File: config.mk
export PLATFORM = ihp-sg13g2
export DESIGN_NAME = acc_cpu_control_unit
export DESIGN_NICKNAME = d
export VERILOG_FILES = /design/src/rtl/acc_cpu_control_unit.sv
export SDC_FILE = /design/constraint.sdc
export NUM_CORES = 1
export LEC_CHECK = 0
export BUFFER_PORTS_ARGS = -buffer_cell sg13g2_buf_2
export CAP_MARGIN = 10
export CORE_AREA = 22 22 85 88
export CTS_CLUSTER_SIZE = 8
export DETAILED_ROUTE_END_ITERATION = 12
export DIE_AREA = 0 0 107 110
export GPL_ROUTABILITY_DRIVEN = 0
export PLACE_DENSITY_LB_ADDON = 0.2
export SLEW_MARGIN = 30
export SYNTH_ARGS = -nofsm -noshare
export SYNTH_HDL_FRONTEND = slang
export SYNTH_SLANG_ARGS = --single-unit
File: constraint.sdc
create_clock -name clk -period 0.8 [get_ports clk]
set_input_delay 0.08 -clock clk [delete_from_list [all_inputs] [get_ports clk]]
set_output_delay 0.08 -clock clk [all_outputs]
set_load 0.01 [all_outputs]
File: src/rtl/acc_cpu_control_unit.sv
// Fetch/decode/execute sequencer for the 8-bit accumulator machine (optional SINGLE_STEP_EN adds step/PAUSE).
// Latency: 4 cycles per memory instruction, 3 per jump, with a zero-wait memory.
// Backpressure: mem_rd/mem_we are held until mem_ack; an ack timeout leads to an absorbing ERROR state.
module acc_cpu_control_unit #(
    parameter int ACK_TIMEOUT = 16,
    parameter int TO_W        = 5
) (
    input  logic       clk,
    input  logic       rst_n,
`ifdef SINGLE_STEP_EN
    input  logic       step,
`endif
    input  logic [2:0] opcode,
    input  logic       ac_zero,
    input  logic       mem_ack,
    output logic       mar_sel,
    output logic       mar_load,
    output logic       mem_rd,
    output logic       mem_we,
    output logic       ir_load,
    output logic       pc_inc,
    output logic       pc_load,
    output logic       ac_load,
    output logic [1:0] alu_op,
    output logic       halted,
    output logic       err
);

    localparam logic [2:0] OP_HLT = 3'b000;
    localparam logic [2:0] OP_LDA = 3'b001;
    localparam logic [2:0] OP_STA = 3'b010;
    localparam logic [2:0] OP_ADD = 3'b011;
    localparam logic [2:0] OP_SUB = 3'b100;
    localparam logic [2:0] OP_AND = 3'b101;
    localparam logic [2:0] OP_JMP = 3'b110;
    localparam logic [2:0] OP_JZ  = 3'b111;

    typedef enum logic [2:0] {
        S_IDLE   = 3'd0,
        S_FETCH1 = 3'd1,
        S_FETCH2 = 3'd2,
        S_DECODE = 3'd3,
        S_EXEC   = 3'd4,
        S_HALT   = 3'd5,
        S_ERROR  = 3'd6
`ifdef SINGLE_STEP_EN
        ,
        S_PAUSE  = 3'd7
`endif
    } state_e;

    // Where an instruction goes once it completes; IDLE always goes straight to FETCH1.
`ifdef SINGLE_STEP_EN
    localparam state_e S_RESUME = S_PAUSE;
`else
    localparam state_e S_RESUME = S_FETCH1;
`endif

    localparam bit            TO_EN   = (ACK_TIMEOUT != 0);
    localparam logic [TO_W-1:0] TO_LAST = TO_W'(ACK_TIMEOUT - 1);
    localparam logic [TO_W-1:0] CNT_ONE = {{(TO_W-1){1'b0}}, 1'b1};

    state_e          state_q, state_d;
    logic [TO_W-1:0] cnt_q, cnt_d;
    logic            waiting;
    logic            timed_out;

    always_ff @(posedge clk or negedge rst_n) begin
        if (!rst_n) begin
            state_q <= S_IDLE;
            cnt_q   <= '0;
        end else begin
            state_q <= state_d;
            cnt_q   <= cnt_d;
        end
    end

    always_comb begin
        waiting   = (state_q == S_FETCH2) || (state_q == S_EXEC);
        timed_out = TO_EN && waiting && !mem_ack && (cnt_q == TO_LAST);
    end

    always_comb begin
        state_d = state_q;
        case (state_q)
            S_IDLE:   state_d = S_FETCH1;
            S_FETCH1: state_d = S_FETCH2;
            S_FETCH2: begin
                if (mem_ack)        state_d = S_DECODE;
                else if (timed_out) state_d = S_ERROR;
            end
            S_DECODE: begin
                case (opcode)
                    OP_HLT:         state_d = S_HALT;
                    OP_JMP, OP_JZ:  state_d = S_RESUME;
                    default:        state_d = S_EXEC;
                endcase
            end
            S_EXEC: begin
                if (mem_ack)        state_d = S_RESUME;
                else if (timed_out) state_d = S_ERROR;
            end
            S_HALT:   state_d = S_HALT;
            S_ERROR:  state_d = S_ERROR;
`ifdef SINGLE_STEP_EN
            S_PAUSE:  if (step) state_d = S_FETCH1;
`endif
            default:  state_d = S_IDLE;
        endcase
    end

    // Counter restarts whenever a request phase is entered and counts only while it is stalled.
    always_comb begin
        cnt_d = '0;
        if (waiting && (state_d == state_q)) begin
            cnt_d = cnt_q + CNT_ONE;
        end
    end

    always_comb begin
        mar_sel  = 1'b0;
        mar_load = 1'b0;
        mem_rd   = 1'b0;
        mem_we   = 1'b0;
        ir_load  = 1'b0;
        pc_inc   = 1'b0;
        pc_load  = 1'b0;
        ac_load  = 1'b0;
        alu_op   = 2'b00;
        halted   = 1'b0;
        err      = 1'b0;
        case (state_q)
            S_FETCH1: mar_load = 1'b1;
            S_FETCH2: begin
                mem_rd  = 1'b1;
                ir_load = mem_ack;
                pc_inc  = mem_ack;
            end
            S_DECODE: begin
                case (opcode)
                    OP_HLT: ;
                    OP_JMP: pc_load = 1'b1;
                    OP_JZ:  pc_load = ac_zero;
                    default: begin
                        mar_sel  = 1'b1;
                        mar_load = 1'b1;
                    end
                endcase
            end
            S_EXEC: begin
                if (opcode == OP_STA) begin
                    mem_we = 1'b1;
                end else begin
                    mem_rd  = 1'b1;
                    ac_load = mem_ack;
                    case (opcode)
                        OP_ADD:  alu_op = 2'b01;
                        OP_SUB:  alu_op = 2'b10;
                        OP_AND:  alu_op = 2'b11;
                        default: alu_op = 2'b00;
                    endcase
                end
            end
            S_HALT:   halted = 1'b1;
            S_ERROR:  err    = 1'b1;
            default:  ;
        endcase
    end

endmodule

[Yosys cells after proc, flatten, opt, wreduce, memory -nomap -nowiden]
Index checks and enable logic that the tools add are counted.
Word-level totals
  logic and storage cells: 49
  input bits: 7
  register bits: 8
Operators by class
  reductions and logical operators: 9
  eq/ne operators: 14
  add/subtract/negate cells: 1
  mux-type cells: 23
Operator list (number)
  3-bit equality test, second input constant: 7
  3-bit one-hot mux with 7 select lines: 1
  3-bit by 2-bit equality test with 1-bit output, second input constant: 4
  1-bit two-way mux: 11
  3-bit two-way mux: 3
  3-bit logical NOT: 2
  1-bit one-hot mux with 2 select lines: 3
  2-bit one-hot mux with 3 select lines: 1
  3-bit one-hot mux with 2 select lines: 1
  5-bit by 1-bit adder with 5-bit output, second input constant: 1
  5-bit by 4-bit equality test with 1-bit output, second input constant: 1
  5-bit two-way mux: 1
  2-bit two-way mux: 2
  3-bit by 1-bit equality test with 1-bit output, second input constant: 1
  3-bit equality test: 1
  1-bit logical AND: 3
  3-bit OR reduction: 1
  2-bit OR reduction: 1
  1-bit logical NOT: 1
  1-bit logical OR: 1

[Depth between registers and ports, before layout]
Gate-level depths: netlist of the first run.
  depth in word-level cells: 10
  depth in mapped cells: 4

[Worst setup path before layout of the first run]
No wires, ideal clock.
  path kind: flip-flop to output port
  start: register state_q[0]
  end: output port pc_inc
  data required time: 0.720 ns
  path buffers: 1
  slack: 0.060 ns
  cell stages (with the launch flop): 5
  data arrival time: 0.660 ns
  path through: dfrbpq_1 inv_1 nand2_1 nor3_1 buf_1
Between the ends
  cells in the longest elaborated chain, start to end: 2
RTL lines
  from (decl): RTL line 63  | state_e state_q, state_d;
  from (signal assigned): RTL line 73  | state_q <= state_d;
  3-bit by 2-bit equality test with 1-bit output
  1-bit two-way mux
  to (decl): RTL line 21  | output logic pc_inc,
No other way between the ends.

[Final worst setup path of the first run]
  start: register state_q[2]
  end: output port alu_op[1]
Between the ends
  cells in the longest elaborated chain, start to end: 2
RTL lines
  3-bit equality test: RTL line 132  | case (state_q)
  2-bit two-way mux: RTL line 132
  to (decl): RTL line 24  | output logic [1:0] alu_op,
No other way between the ends.

==> metrics.cfg, run 1 <==
[placement]
post_dp_cell_area_mm2=0.00117
port_buffers=18
dp_hpwl_um=1840

[worst_setup_path]
cp_cell_sequence=nor2b_2 > and2_2 > and3_1 > buf_2
worstRegToRegCells=5
critPathMaxStageDelay_ns=0.21
required_ns=0.72
startpoint_type=flip-flop
critical_path_peak_fanout=5
path_class=flip-flop to output port
endpoint_kind=output port
arrival_ns=0.79
crit_slowest_cell=dfrbpq_2

[yosys]
synth_area_per_cell_um2=14.1
ys_seq_area_frac=0.404
netlist_instances=69
syn-num-nets=76
synth.distinct_cells=24
synth_area_leaders=dfrbpq_1 40%, nor2_1 6.0%, nand2_1 5.2%
ys_seq_elements=8
synth.top_cell.area_share=0.404
yosysTopAreaCell=dfrbpq_1
netlist_area_um2=971
yosysWarnings=1

[status]
violations=setup timing
status=complete, but fails checks

[final_layout]
diodes=0
design_area_mm2=0.00133
drive_gt1_frac=0.447
nets=112
area_growth_pct=37.0

[routing]
firstDrtPassIters=3
drt-total-wl_um=2280
wl_per_cell_um=22.1
routedLengthmetal2_um=1130
antenna_left=0
drt-initial-drc-count=21
drt-vias-per-instance=5.29
top_layer=Metal4
vias=545
metal3_length_um=1140
route.metal4.wl_um=8
route.detailed.drc=0

[floorplanning]
die_h_um=110
ios=19
dieArea_mm2=0.0118
die_w_um=107
coreArea_mm2=0.00404
rows=17
initial_core_util=0.240
taps=0

[sta]
fmax_mhz=1150
hold_slack_ns=0.185
setup_violations=9
rsz0062_at_grt=yes
skew_ns=0.00211
worstMarginPinSlew_ns=0.124
setup_slack_ns=-0.0706
fin_crit_ns=0.871
fin_crit_sh=1.09
hold_violations=0
slew_violations=0
maxSlewHeadroom=0.951
drv_fanout=0

[cts]
ctsHtreeMaxLevel=1
cts.clk_slew.worst_paths_ns=0.05
clk_latency_ns=0.15
numCtsBuffers=3
cts_sinks=8
root_buffer=buf_2
cts_buffer_depth=2
cts_tree=done
cts_hold_buf=0

[grt]
antenna_found_initial=0
grt_pass1_vias=591
grt_max_degree=9
grt_usage=0.0288
grt_pass1_wl_um=3660
globalRoute.totalOverflow=0

[run]
max_cap_viol_count=0

[pwr]
ir_drop_uv=4120
p_leak_nw=173
powerDensity_mw_per_mm2=1260

[worst_hold_path]
min_path_type=primary input to asynchronous set/reset pin

[per-layer routing]
metal   global-route usage  vias up
Metal1                   -      303
Metal2              0.0686      240
Metal3              0.0487        2
Metal4                   0        0
Metal5                   0        -
[timing repair]
action	CTS	global route
endpoints found under the setup margin	17	20
pin swaps	12	5
setup buffers	5	1
gates cloned	0	0
gates resized for setup	9	13
[flip-flops by register name, indices dropped and copies added (netlist names)]
register  flops
cnt_q         5
state_q       3
[synthesized netlist by cell type (all sizes together)]
library cell / instances
a21oi: 3
a221oi: 1
and2: 3
and3: 3
and4: 2
buf: 2
dfrbpq: 8
inv: 6
nand2: 7
nand2b: 2
nand3: 3
nand4: 1
nor2: 8
nor2b: 3
nor3: 3
nor4: 1
o21ai: 4
or2: 4
or3: 1
xnor2: 1
xor2: 3
[power breakdown]
group	total (mW)	internal, mW	switching, mW
registers	0.754	0.683	0.0711
clock network	0.156	0.0740	0.0814
logic	0.767	0.381	0.386
total	1.68	1.14	0.538
[layout make-up]
type | count | area (um2)
Inverter | 6 | 36.3
Timing Repair Buffer | 33 | 285
Sequential cell | 8 | 397
Clock buffer | 3 | 27.2
Fill cell | 285 | 2710
Multi-Input combinational cell | 53 | 584
[placed cells by master, fill, tap and decap left out, drive strengths merged, types with 2 or more instances in the layout]
cell type   n
buf        36
nor2        8
dfrbpq      8
nand2       7
inv         6
o21ai       4
or2         4
nor3        3
nand3       3
xor2        3
and3        3
and2        3
nor2b       3
a21oi       3
nand2b      2
and4        2
[metrics by stage]
step,util,setup TNS [ns],worst slack [ns],power [mW],cells
after floorplan,-,0,0.0596,1.14,69
after global placement,0.290,-0.0435,-0.0153,1.39,94
after detailed placement,0.290,-0.0300,-0.0160,1.39,94
after CTS,0.316,-0.546,-0.0903,1.63,102
after global routing,0.329,-1.04,-0.131,1.81,103
final,0.329,-0.340,-0.0706,1.68,103
[logic make-up after synthesis]
kind of cell    Yosys count  share of synthesized area
buf+inv                   8                     0.0654
compound gates            8                     0.0804
simple gates             41                      0.391
flops                     8                      0.404
xor+xnor                  4                     0.0598
[path summary, 6_finish.rpt]
kind                                             end                 start  slack [ns]
worst max-delay path                       alu_op[1]  state_q[2]$_DFF_PN0_       -0.07
worst min-delay path            state_q[2]$_DFF_PN0_                 rst_n        0.18
worst max register to register    cnt_q[4]$_DFF_PN0_  state_q[2]$_DFF_PN0_        0.03
worst min register to register    cnt_q[4]$_DFF_PN0_    cnt_q[4]$_DFF_PN0_        0.29
max in group asynchronous       state_q[0]$_DFF_PN0_                 rst_n        0.59
min in group clk                state_q[2]$_DFF_PN0_               mem_ack        0.21
[worst max-delay path: cells and delay by family, from the launching register on]
| kind | cells | cell delay, ns |
|---|---|---|
| and+or+nand+nor | 3 | 0.35 |
| DFF | 1 | 0.21 |
| buffers and inverters | 1 | 0.08 |
Power figures use the tool's default switching activity.
==> inputs of run 2 (changes only) <==
--- a/config.mk
+++ b/config.mk
@@ -12,6 +12,7 @@
 export DETAILED_ROUTE_END_ITERATION = 12
 export DIE_AREA = 0 0 107 110
 export GPL_ROUTABILITY_DRIVEN = 0
+export GPL_TIMING_DRIVEN = 0
 export PLACE_DENSITY_LB_ADDON = 0.2
 export SLEW_MARGIN = 30
 export SYNTH_ARGS = -nofsm -noshare
==> constraint.sdc (replaced) <==
create_clock -name clk -period 0.9 [get_ports clk]
set_input_delay 0.09 -clock clk [delete_from_list [all_inputs] [get_ports clk]]
set_output_delay 0.09 -clock clk [all_outputs]
set_load 0.01 [all_outputs]
==> run 2 against run 1 <==
The flow still finishes with violations (setup timing). Routed wire length shrank 1.1%. Clock skew decreased by 0.0016 ns. Setup slack improved by 0.031 ns. Global-route usage did not move. First-iteration DRC count rose by 52%. Sequential power shrank 13%. Via count increased by 2.4%. Clock power shrank 14%. Combinational power rose by 2%. Final area is the same. Critical path type unchanged. Critical endpoint unchanged. Largest power group unchanged. Highest routed layer unchanged.
==> metrics.cfg, run 2 (synthesized netlist as in run 1, its figures left out) <==
[status]
status=complete, but fails checks
violations=setup timing

[routing]
drt-vias-per-instance=5.52  ; +4.4%
route.detailed.drc=0  ; unchanged
drt-initial-drc-count=32  ; +52%
antenna_left=0  ; unchanged
wl_per_cell_um=22.3  ; +0.86%
drt-total-wl_um=2250  ; -1.1%
firstDrtPassIters=4  ; +1
vias=558  ; +2.4%

[cts]
clk_latency_ns=0.15  ; about the same
root_buffer=buf_2
cts_hold_buf=0  ; unchanged
ctsHtreeMaxLevel=1  ; unchanged
cts_sinks=8  ; unchanged
cts.clk_slew.worst_paths_ns=0.04  ; about the same
cts_buffer_depth=2  ; unchanged
numCtsBuffers=3  ; unchanged
cts_tree=done

[final_layout]
final_cell_mix=24 x buf_2, 7 x buf_1, 6 x nor2_1, 6 x nand2_1, 5 x dfrbpq_1
final_common_cell=buf_2
nets=110  ; -1.8%
reg_top3=cnt_q x5, state_q x3
regMostFlops=cnt_q
diodes=0  ; unchanged
register_area_um2=397  ; unchanged
finalNonFillerCells=101  ; -1.9%
multi_input_area_um2=553  ; -5.3%
drive_gt1_frac=0.406  ; -0.0407
nFillCells=286  ; +0.35%
largest_reg_flops=5  ; unchanged
area_growth_pct=37.0  ; unchanged

[worst_hold_path]
min_path_type=primary input to asynchronous set/reset pin

[worst_setup_path]
r2r-end=cnt_q[4]$_DFF_PN0_
startpoint_type=flip-flop
endpoint_kind=output port
required_ns=0.81  ; +0.09 ns
path_class=flip-flop to output port
path_buf_inv=2  ; +1
regToRegSetupSlack_ns=0.07  ; +0.04 ns
critPathMaxStageDelay_ns=0.20  ; about the same
arrival_ns=0.85  ; +0.06 ns
r2r-start=state_q[2]$_DFF_PN0_
critical_path_peak_fanout=3  ; -2
cp_cell_sequence=buf_8 > nor2b_2 > and2_2 > and3_1 > buf_2
crit_family=simple AND/OR/NAND/NOR gates
crit_slowest_cell=dfrbpq_2
worstRegToRegCells=6  ; +1

[floorplanning]
coreArea_mm2=0.00404  ; unchanged
dieArea_mm2=0.0118  ; unchanged
taps=0  ; unchanged
ios=19  ; unchanged
die_w_um=107  ; unchanged
die_h_um=110  ; unchanged
initial_core_util=0.240  ; unchanged
rows=17  ; unchanged

[placement]
place_ws_ns=-0.113  ; -0.0968 ns
port_buffers=18  ; unchanged
dp_hpwl_um=1750  ; -5.1%
dp.cells=90  ; -4.3%

[pwr]
power_mw=1.57  ; -6.1%
ir_drop_uv=6860  ; +66%
powerDensity_mw_per_mm2=1180  ; -6.1%
p_leak_nw=174  ; +0.31%

[sta]
fin_crit_sh=1.04
skew_ns=0.000496  ; -0.00161 ns
maxSlewHeadroom=0.944  ; -0.00697
slew_violations=0  ; unchanged
worstMarginPinSlew_ns=0.141  ; +0.0175 ns
fin_crit_ns=0.939
hold_violations=0  ; unchanged
fmax_mhz=1060
rsz0062_at_grt=yes
setup_violations=5  ; -4
setup_slack_ns=-0.0392  ; +0.0314 ns
drv_fanout=0  ; unchanged

[grt]
antenna_found_initial=0  ; unchanged
grt_pass1_wl_um=3730  ; +2.0%
grt_max_degree=9  ; unchanged
grt_usage=0.0288  ; unchanged
grt_pass1_vias=625  ; +5.8%
globalRoute.totalOverflow=0  ; unchanged

[run]
max_cap_viol_count=0  ; unchanged

run 2: metal layers:
metal	track usage	wire length, um
Metal2	0.0592	1030
Metal3	0.0561	1210
Metal4	0	8
Metal5	0	0
run 2: per-stage QoR:
stage          hold WS (ns)  cell area, um2  setup TNS, ns  utilization
2_1_floorplan         0.187             971              0            -
3_3_place_gp          0.268            1130              0        0.281
3_5_place_dp          0.270            1160         -0.680        0.286
4_1_cts               0.199            1280         -0.240        0.317
5_1_grt               0.196            1330         -0.737        0.329
6_report              0.197            1330         -0.158        0.329
run 2: layout make-up:
class	count	area share
multi-input combinational	53	0.416
sequential	8	0.299
timing repair buffer	30	0.229
inverter	6	0.0300
clock buffer	3	0.0205
buffer	1	0.00546
run 2: worst max path at each step:
stage,from,endpoint,cells past startpoint
detailed placement,state_q[2]$_DFF_PN0_,cnt_q[4]$_DFF_PN0_,5
global placement,state_q[2]$_DFF_PN0_,alu_op[1],5
floorplan,state_q[0]$_DFF_PN0_,pc_inc,4
finish,state_q[2]$_DFF_PN0_,alu_op[1],5
global route,state_q[2]$_DFF_PN0_,ac_load,5
CTS,state_q[2]$_DFF_PN0_,ac_load,5
run 2: what timing repair did:
action                                  CTS  global route
pin swaps                                 6             6
endpoints found under the setup margin   17            17
gates cloned                              0             0
resized for setup                        17             6
setup buffers                             6             3
run 2: where the power goes:
part           switching, mW  internal (mW)
clock network         0.0685         0.0657
logic                  0.375          0.408
registers             0.0500          0.607
==> inputs of run 3 (changes only) <==
--- a/config.mk
+++ b/config.mk
@@ -7,6 +7,8 @@
 export LEC_CHECK = 0
 export BUFFER_PORTS_ARGS = -buffer_cell sg13g2_buf_2
 export CAP_MARGIN = 10
+export CELL_PAD_IN_SITES_DETAIL_PLACEMENT = 1
+export CELL_PAD_IN_SITES_GLOBAL_PLACEMENT = 2
 export CORE_AREA = 22 22 85 88
 export CTS_CLUSTER_SIZE = 8
 export DETAILED_ROUTE_END_ITERATION = 12
==> run 3 against run 2 <==
The flow now finishes without violations. Worst hold slack worse by 0.0076 ns. Combinational power down 5.1%. Cell count up 0.99%. Total power down 1.2%. Utilization down 0.18 points. Clock power about the same. Clock skew up 0.0011 ns. Critical path type unchanged.
==> metrics.cfg, run 3 (synthesized netlist as in run 1, its figures left out) <==
[worst_setup_path]
required_ns=0.81  ; about the same
r2r-start=state_q[2]$_DFF_PN0_
path_class=flip-flop to output port
r2r-end=cnt_q[4]$_DFF_PN0_
startpoint_type=flip-flop
worstRegToRegCells=5  ; -1
endpoint_kind=output port
critical_path_peak_fanout=6  ; +3
arrival_ns=0.80  ; -0.05 ns
regToRegSetupSlack_ns=0.09  ; +0.02 ns

[cts]
cts_tree=done
clk_latency_ns=0.15  ; about the same
cts_sinks=8  ; unchanged
cts_hold_buf=0  ; unchanged
cts_buffer_depth=2  ; unchanged
cts.clk_slew.worst_paths_ns=0.05  ; about the same
ctsHtreeMaxLevel=1  ; unchanged
root_buffer=buf_2
numCtsBuffers=3  ; unchanged

[sta]
rsz0062_at_grt=yes
drv_fanout=0  ; unchanged
fin_crit_ns=0.894  ; -0.0448 ns
fin_crit_sh=0.994  ; -0.0497
worstMarginPinSlew_ns=0.123  ; -0.0183 ns
skew_ns=0.00163  ; +0.00113 ns
slew_violations=0  ; unchanged
fmax_mhz=1120  ; +5.0%
hold_violations=0  ; unchanged
maxSlewHeadroom=0.951  ; +0.00731
setup_violations=0  ; -5
finalSetupTns_ns=0  ; +0.158 ns

[grt]
grt_pass1_wl_um=3810  ; +2.1%
antenna_found_initial=0  ; unchanged
grt_use_metal4=0  ; unchanged
globalRoute.totalOverflow=0  ; unchanged
metal2_usage=0.0821  ; +0.0229
grt_busiest_layer=Metal2
grt_max_degree=9  ; unchanged
grt_usage=0.0299  ; +0.00108
grt_pass1_vias=596  ; -4.6%
grt.metal3_usage=0.0420  ; -0.0140

[routing]
route.detailed.drc=0  ; unchanged
drt-vias-per-instance=5.43  ; -1.7%
wl_per_cell_um=22.9  ; +2.5%
vias=554  ; -0.72%
firstDrtPassIters=2  ; -2
antenna_left=0  ; unchanged
drt-initial-drc-count=36  ; +13%
drt-total-wl_um=2330  ; +3.6%

[floorplanning]
die_w_um=107  ; unchanged
coreArea_mm2=0.00404  ; unchanged
initial_core_util=0.240  ; unchanged
ios=19  ; unchanged
rows=17  ; unchanged
taps=0  ; unchanged
die_h_um=110  ; unchanged
dieArea_mm2=0.0118  ; unchanged

[pwr]
powerDensity_mw_per_mm2=1180  ; -0.66%
ir_drop_uv=3690  ; -46%
p_leak_nw=164  ; -5.3%

[placement]
port_buffers=18  ; unchanged
dp_hpwl_um=1790  ; +2.3%
post_dp_cell_area_mm2=0.00116  ; unchanged
dp.cells=90  ; unchanged

[final_layout]
finalNonFillerCells=102  ; +0.99%
final_cell_mix=24 x buf_2, 9 x buf_1, 6 x nor2_1, 6 x nand2_1, 5 x dfrbpq_1
area_growth_pct=36.3
largest_reg_flops=5  ; unchanged
design_area_mm2=0.00132  ; -0.55%
nets=111  ; +0.91%
diodes=0  ; unchanged
final_common_cell=buf_2
reg_top3=cnt_q x5, state_q x3
regMostFlops=cnt_q
drive_gt1_frac=0.402  ; -0.00398

[run]
max_cap_viol_count=0  ; unchanged

[worst_hold_path]
min_path_type=primary input to asynchronous set/reset pin

[status]
status=complete, no violations

## run 3: changes by cell type in the layout (fill, tap and decap cells not counted), sizes merged
cell	change
buf	+1
## run 3: stage by stage
step / utilization / setup slack, ns / total power, mW / hold slack [ns]
floorplan: - / 0.150 / 1.02 / 0.187
global placement: 0.281 / 0.0241 / 1.22 / 0.267
detailed placement: 0.286 / -0.0357 / 1.25 / 0.274
CTS: 0.320 / -0.00456 / 1.54 / 0.191
global route: 0.327 / -0.0591 / 1.67 / 0.187
finish: 0.327 / 0.00554 / 1.56 / 0.190
## run 3: where the power goes
part	total, mW	switching [mW]	internal (mW)
Clock	0.137	0.0708	0.0657
Sequential	0.675	0.0674	0.608
Combinational	0.743	0.359	0.384
Total	1.56	0.497	1.06
## run 3: area by class of cell
type,count,area (um2)
inverter,6,36.3
fill,313,2720
sequential,8,397
multi-input combinational,53,559
clock buffer,3,27.2
buffer,1,7.26
timing repair buffer,31,296
## run 3: repair_timing
action / in CTS / in global routing
setup buffers: 9 / 2
pin swaps: 8 / 5
resized for setup: 16 / 7
setup endpoints to repair: 16 / 14
## run 3: per-layer routing
metal / routed length, um / share of wire
Metal2: 1440 / 0.62
Metal3: 891 / 0.38
Metal4: 0 / 0
Metal5: 0 / 0
## run 3: worst max-delay path, cell delays in order (launching register included)
cell and delay, ns:
dfrbpq_2 0.20, buf_8 0.08, nand2b_1 0.07, or2_1 0.14
nor3_2 0.07, buf_2 0.10
## run 3: how the worst max path moves through the flow
stage	from	end	slack [ns]	cells after the start
finish	state_q[0]$_DFF_PN0_	pc_load	0.006	5
global route	state_q[2]$_DFF_PN0_	mem_rd	-0.06	5
CTS	state_q[1]$_DFF_PN0_	ac_load	-0.005	5
detailed placement	state_q[1]$_DFF_PN0_	cnt_q[4]$_DFF_PN0_	-0.04	4
global placement	state_q[0]$_DFF_PN0_	pc_inc	0.02	5
floorplan	state_q[0]$_DFF_PN0_	pc_inc	0.15	4
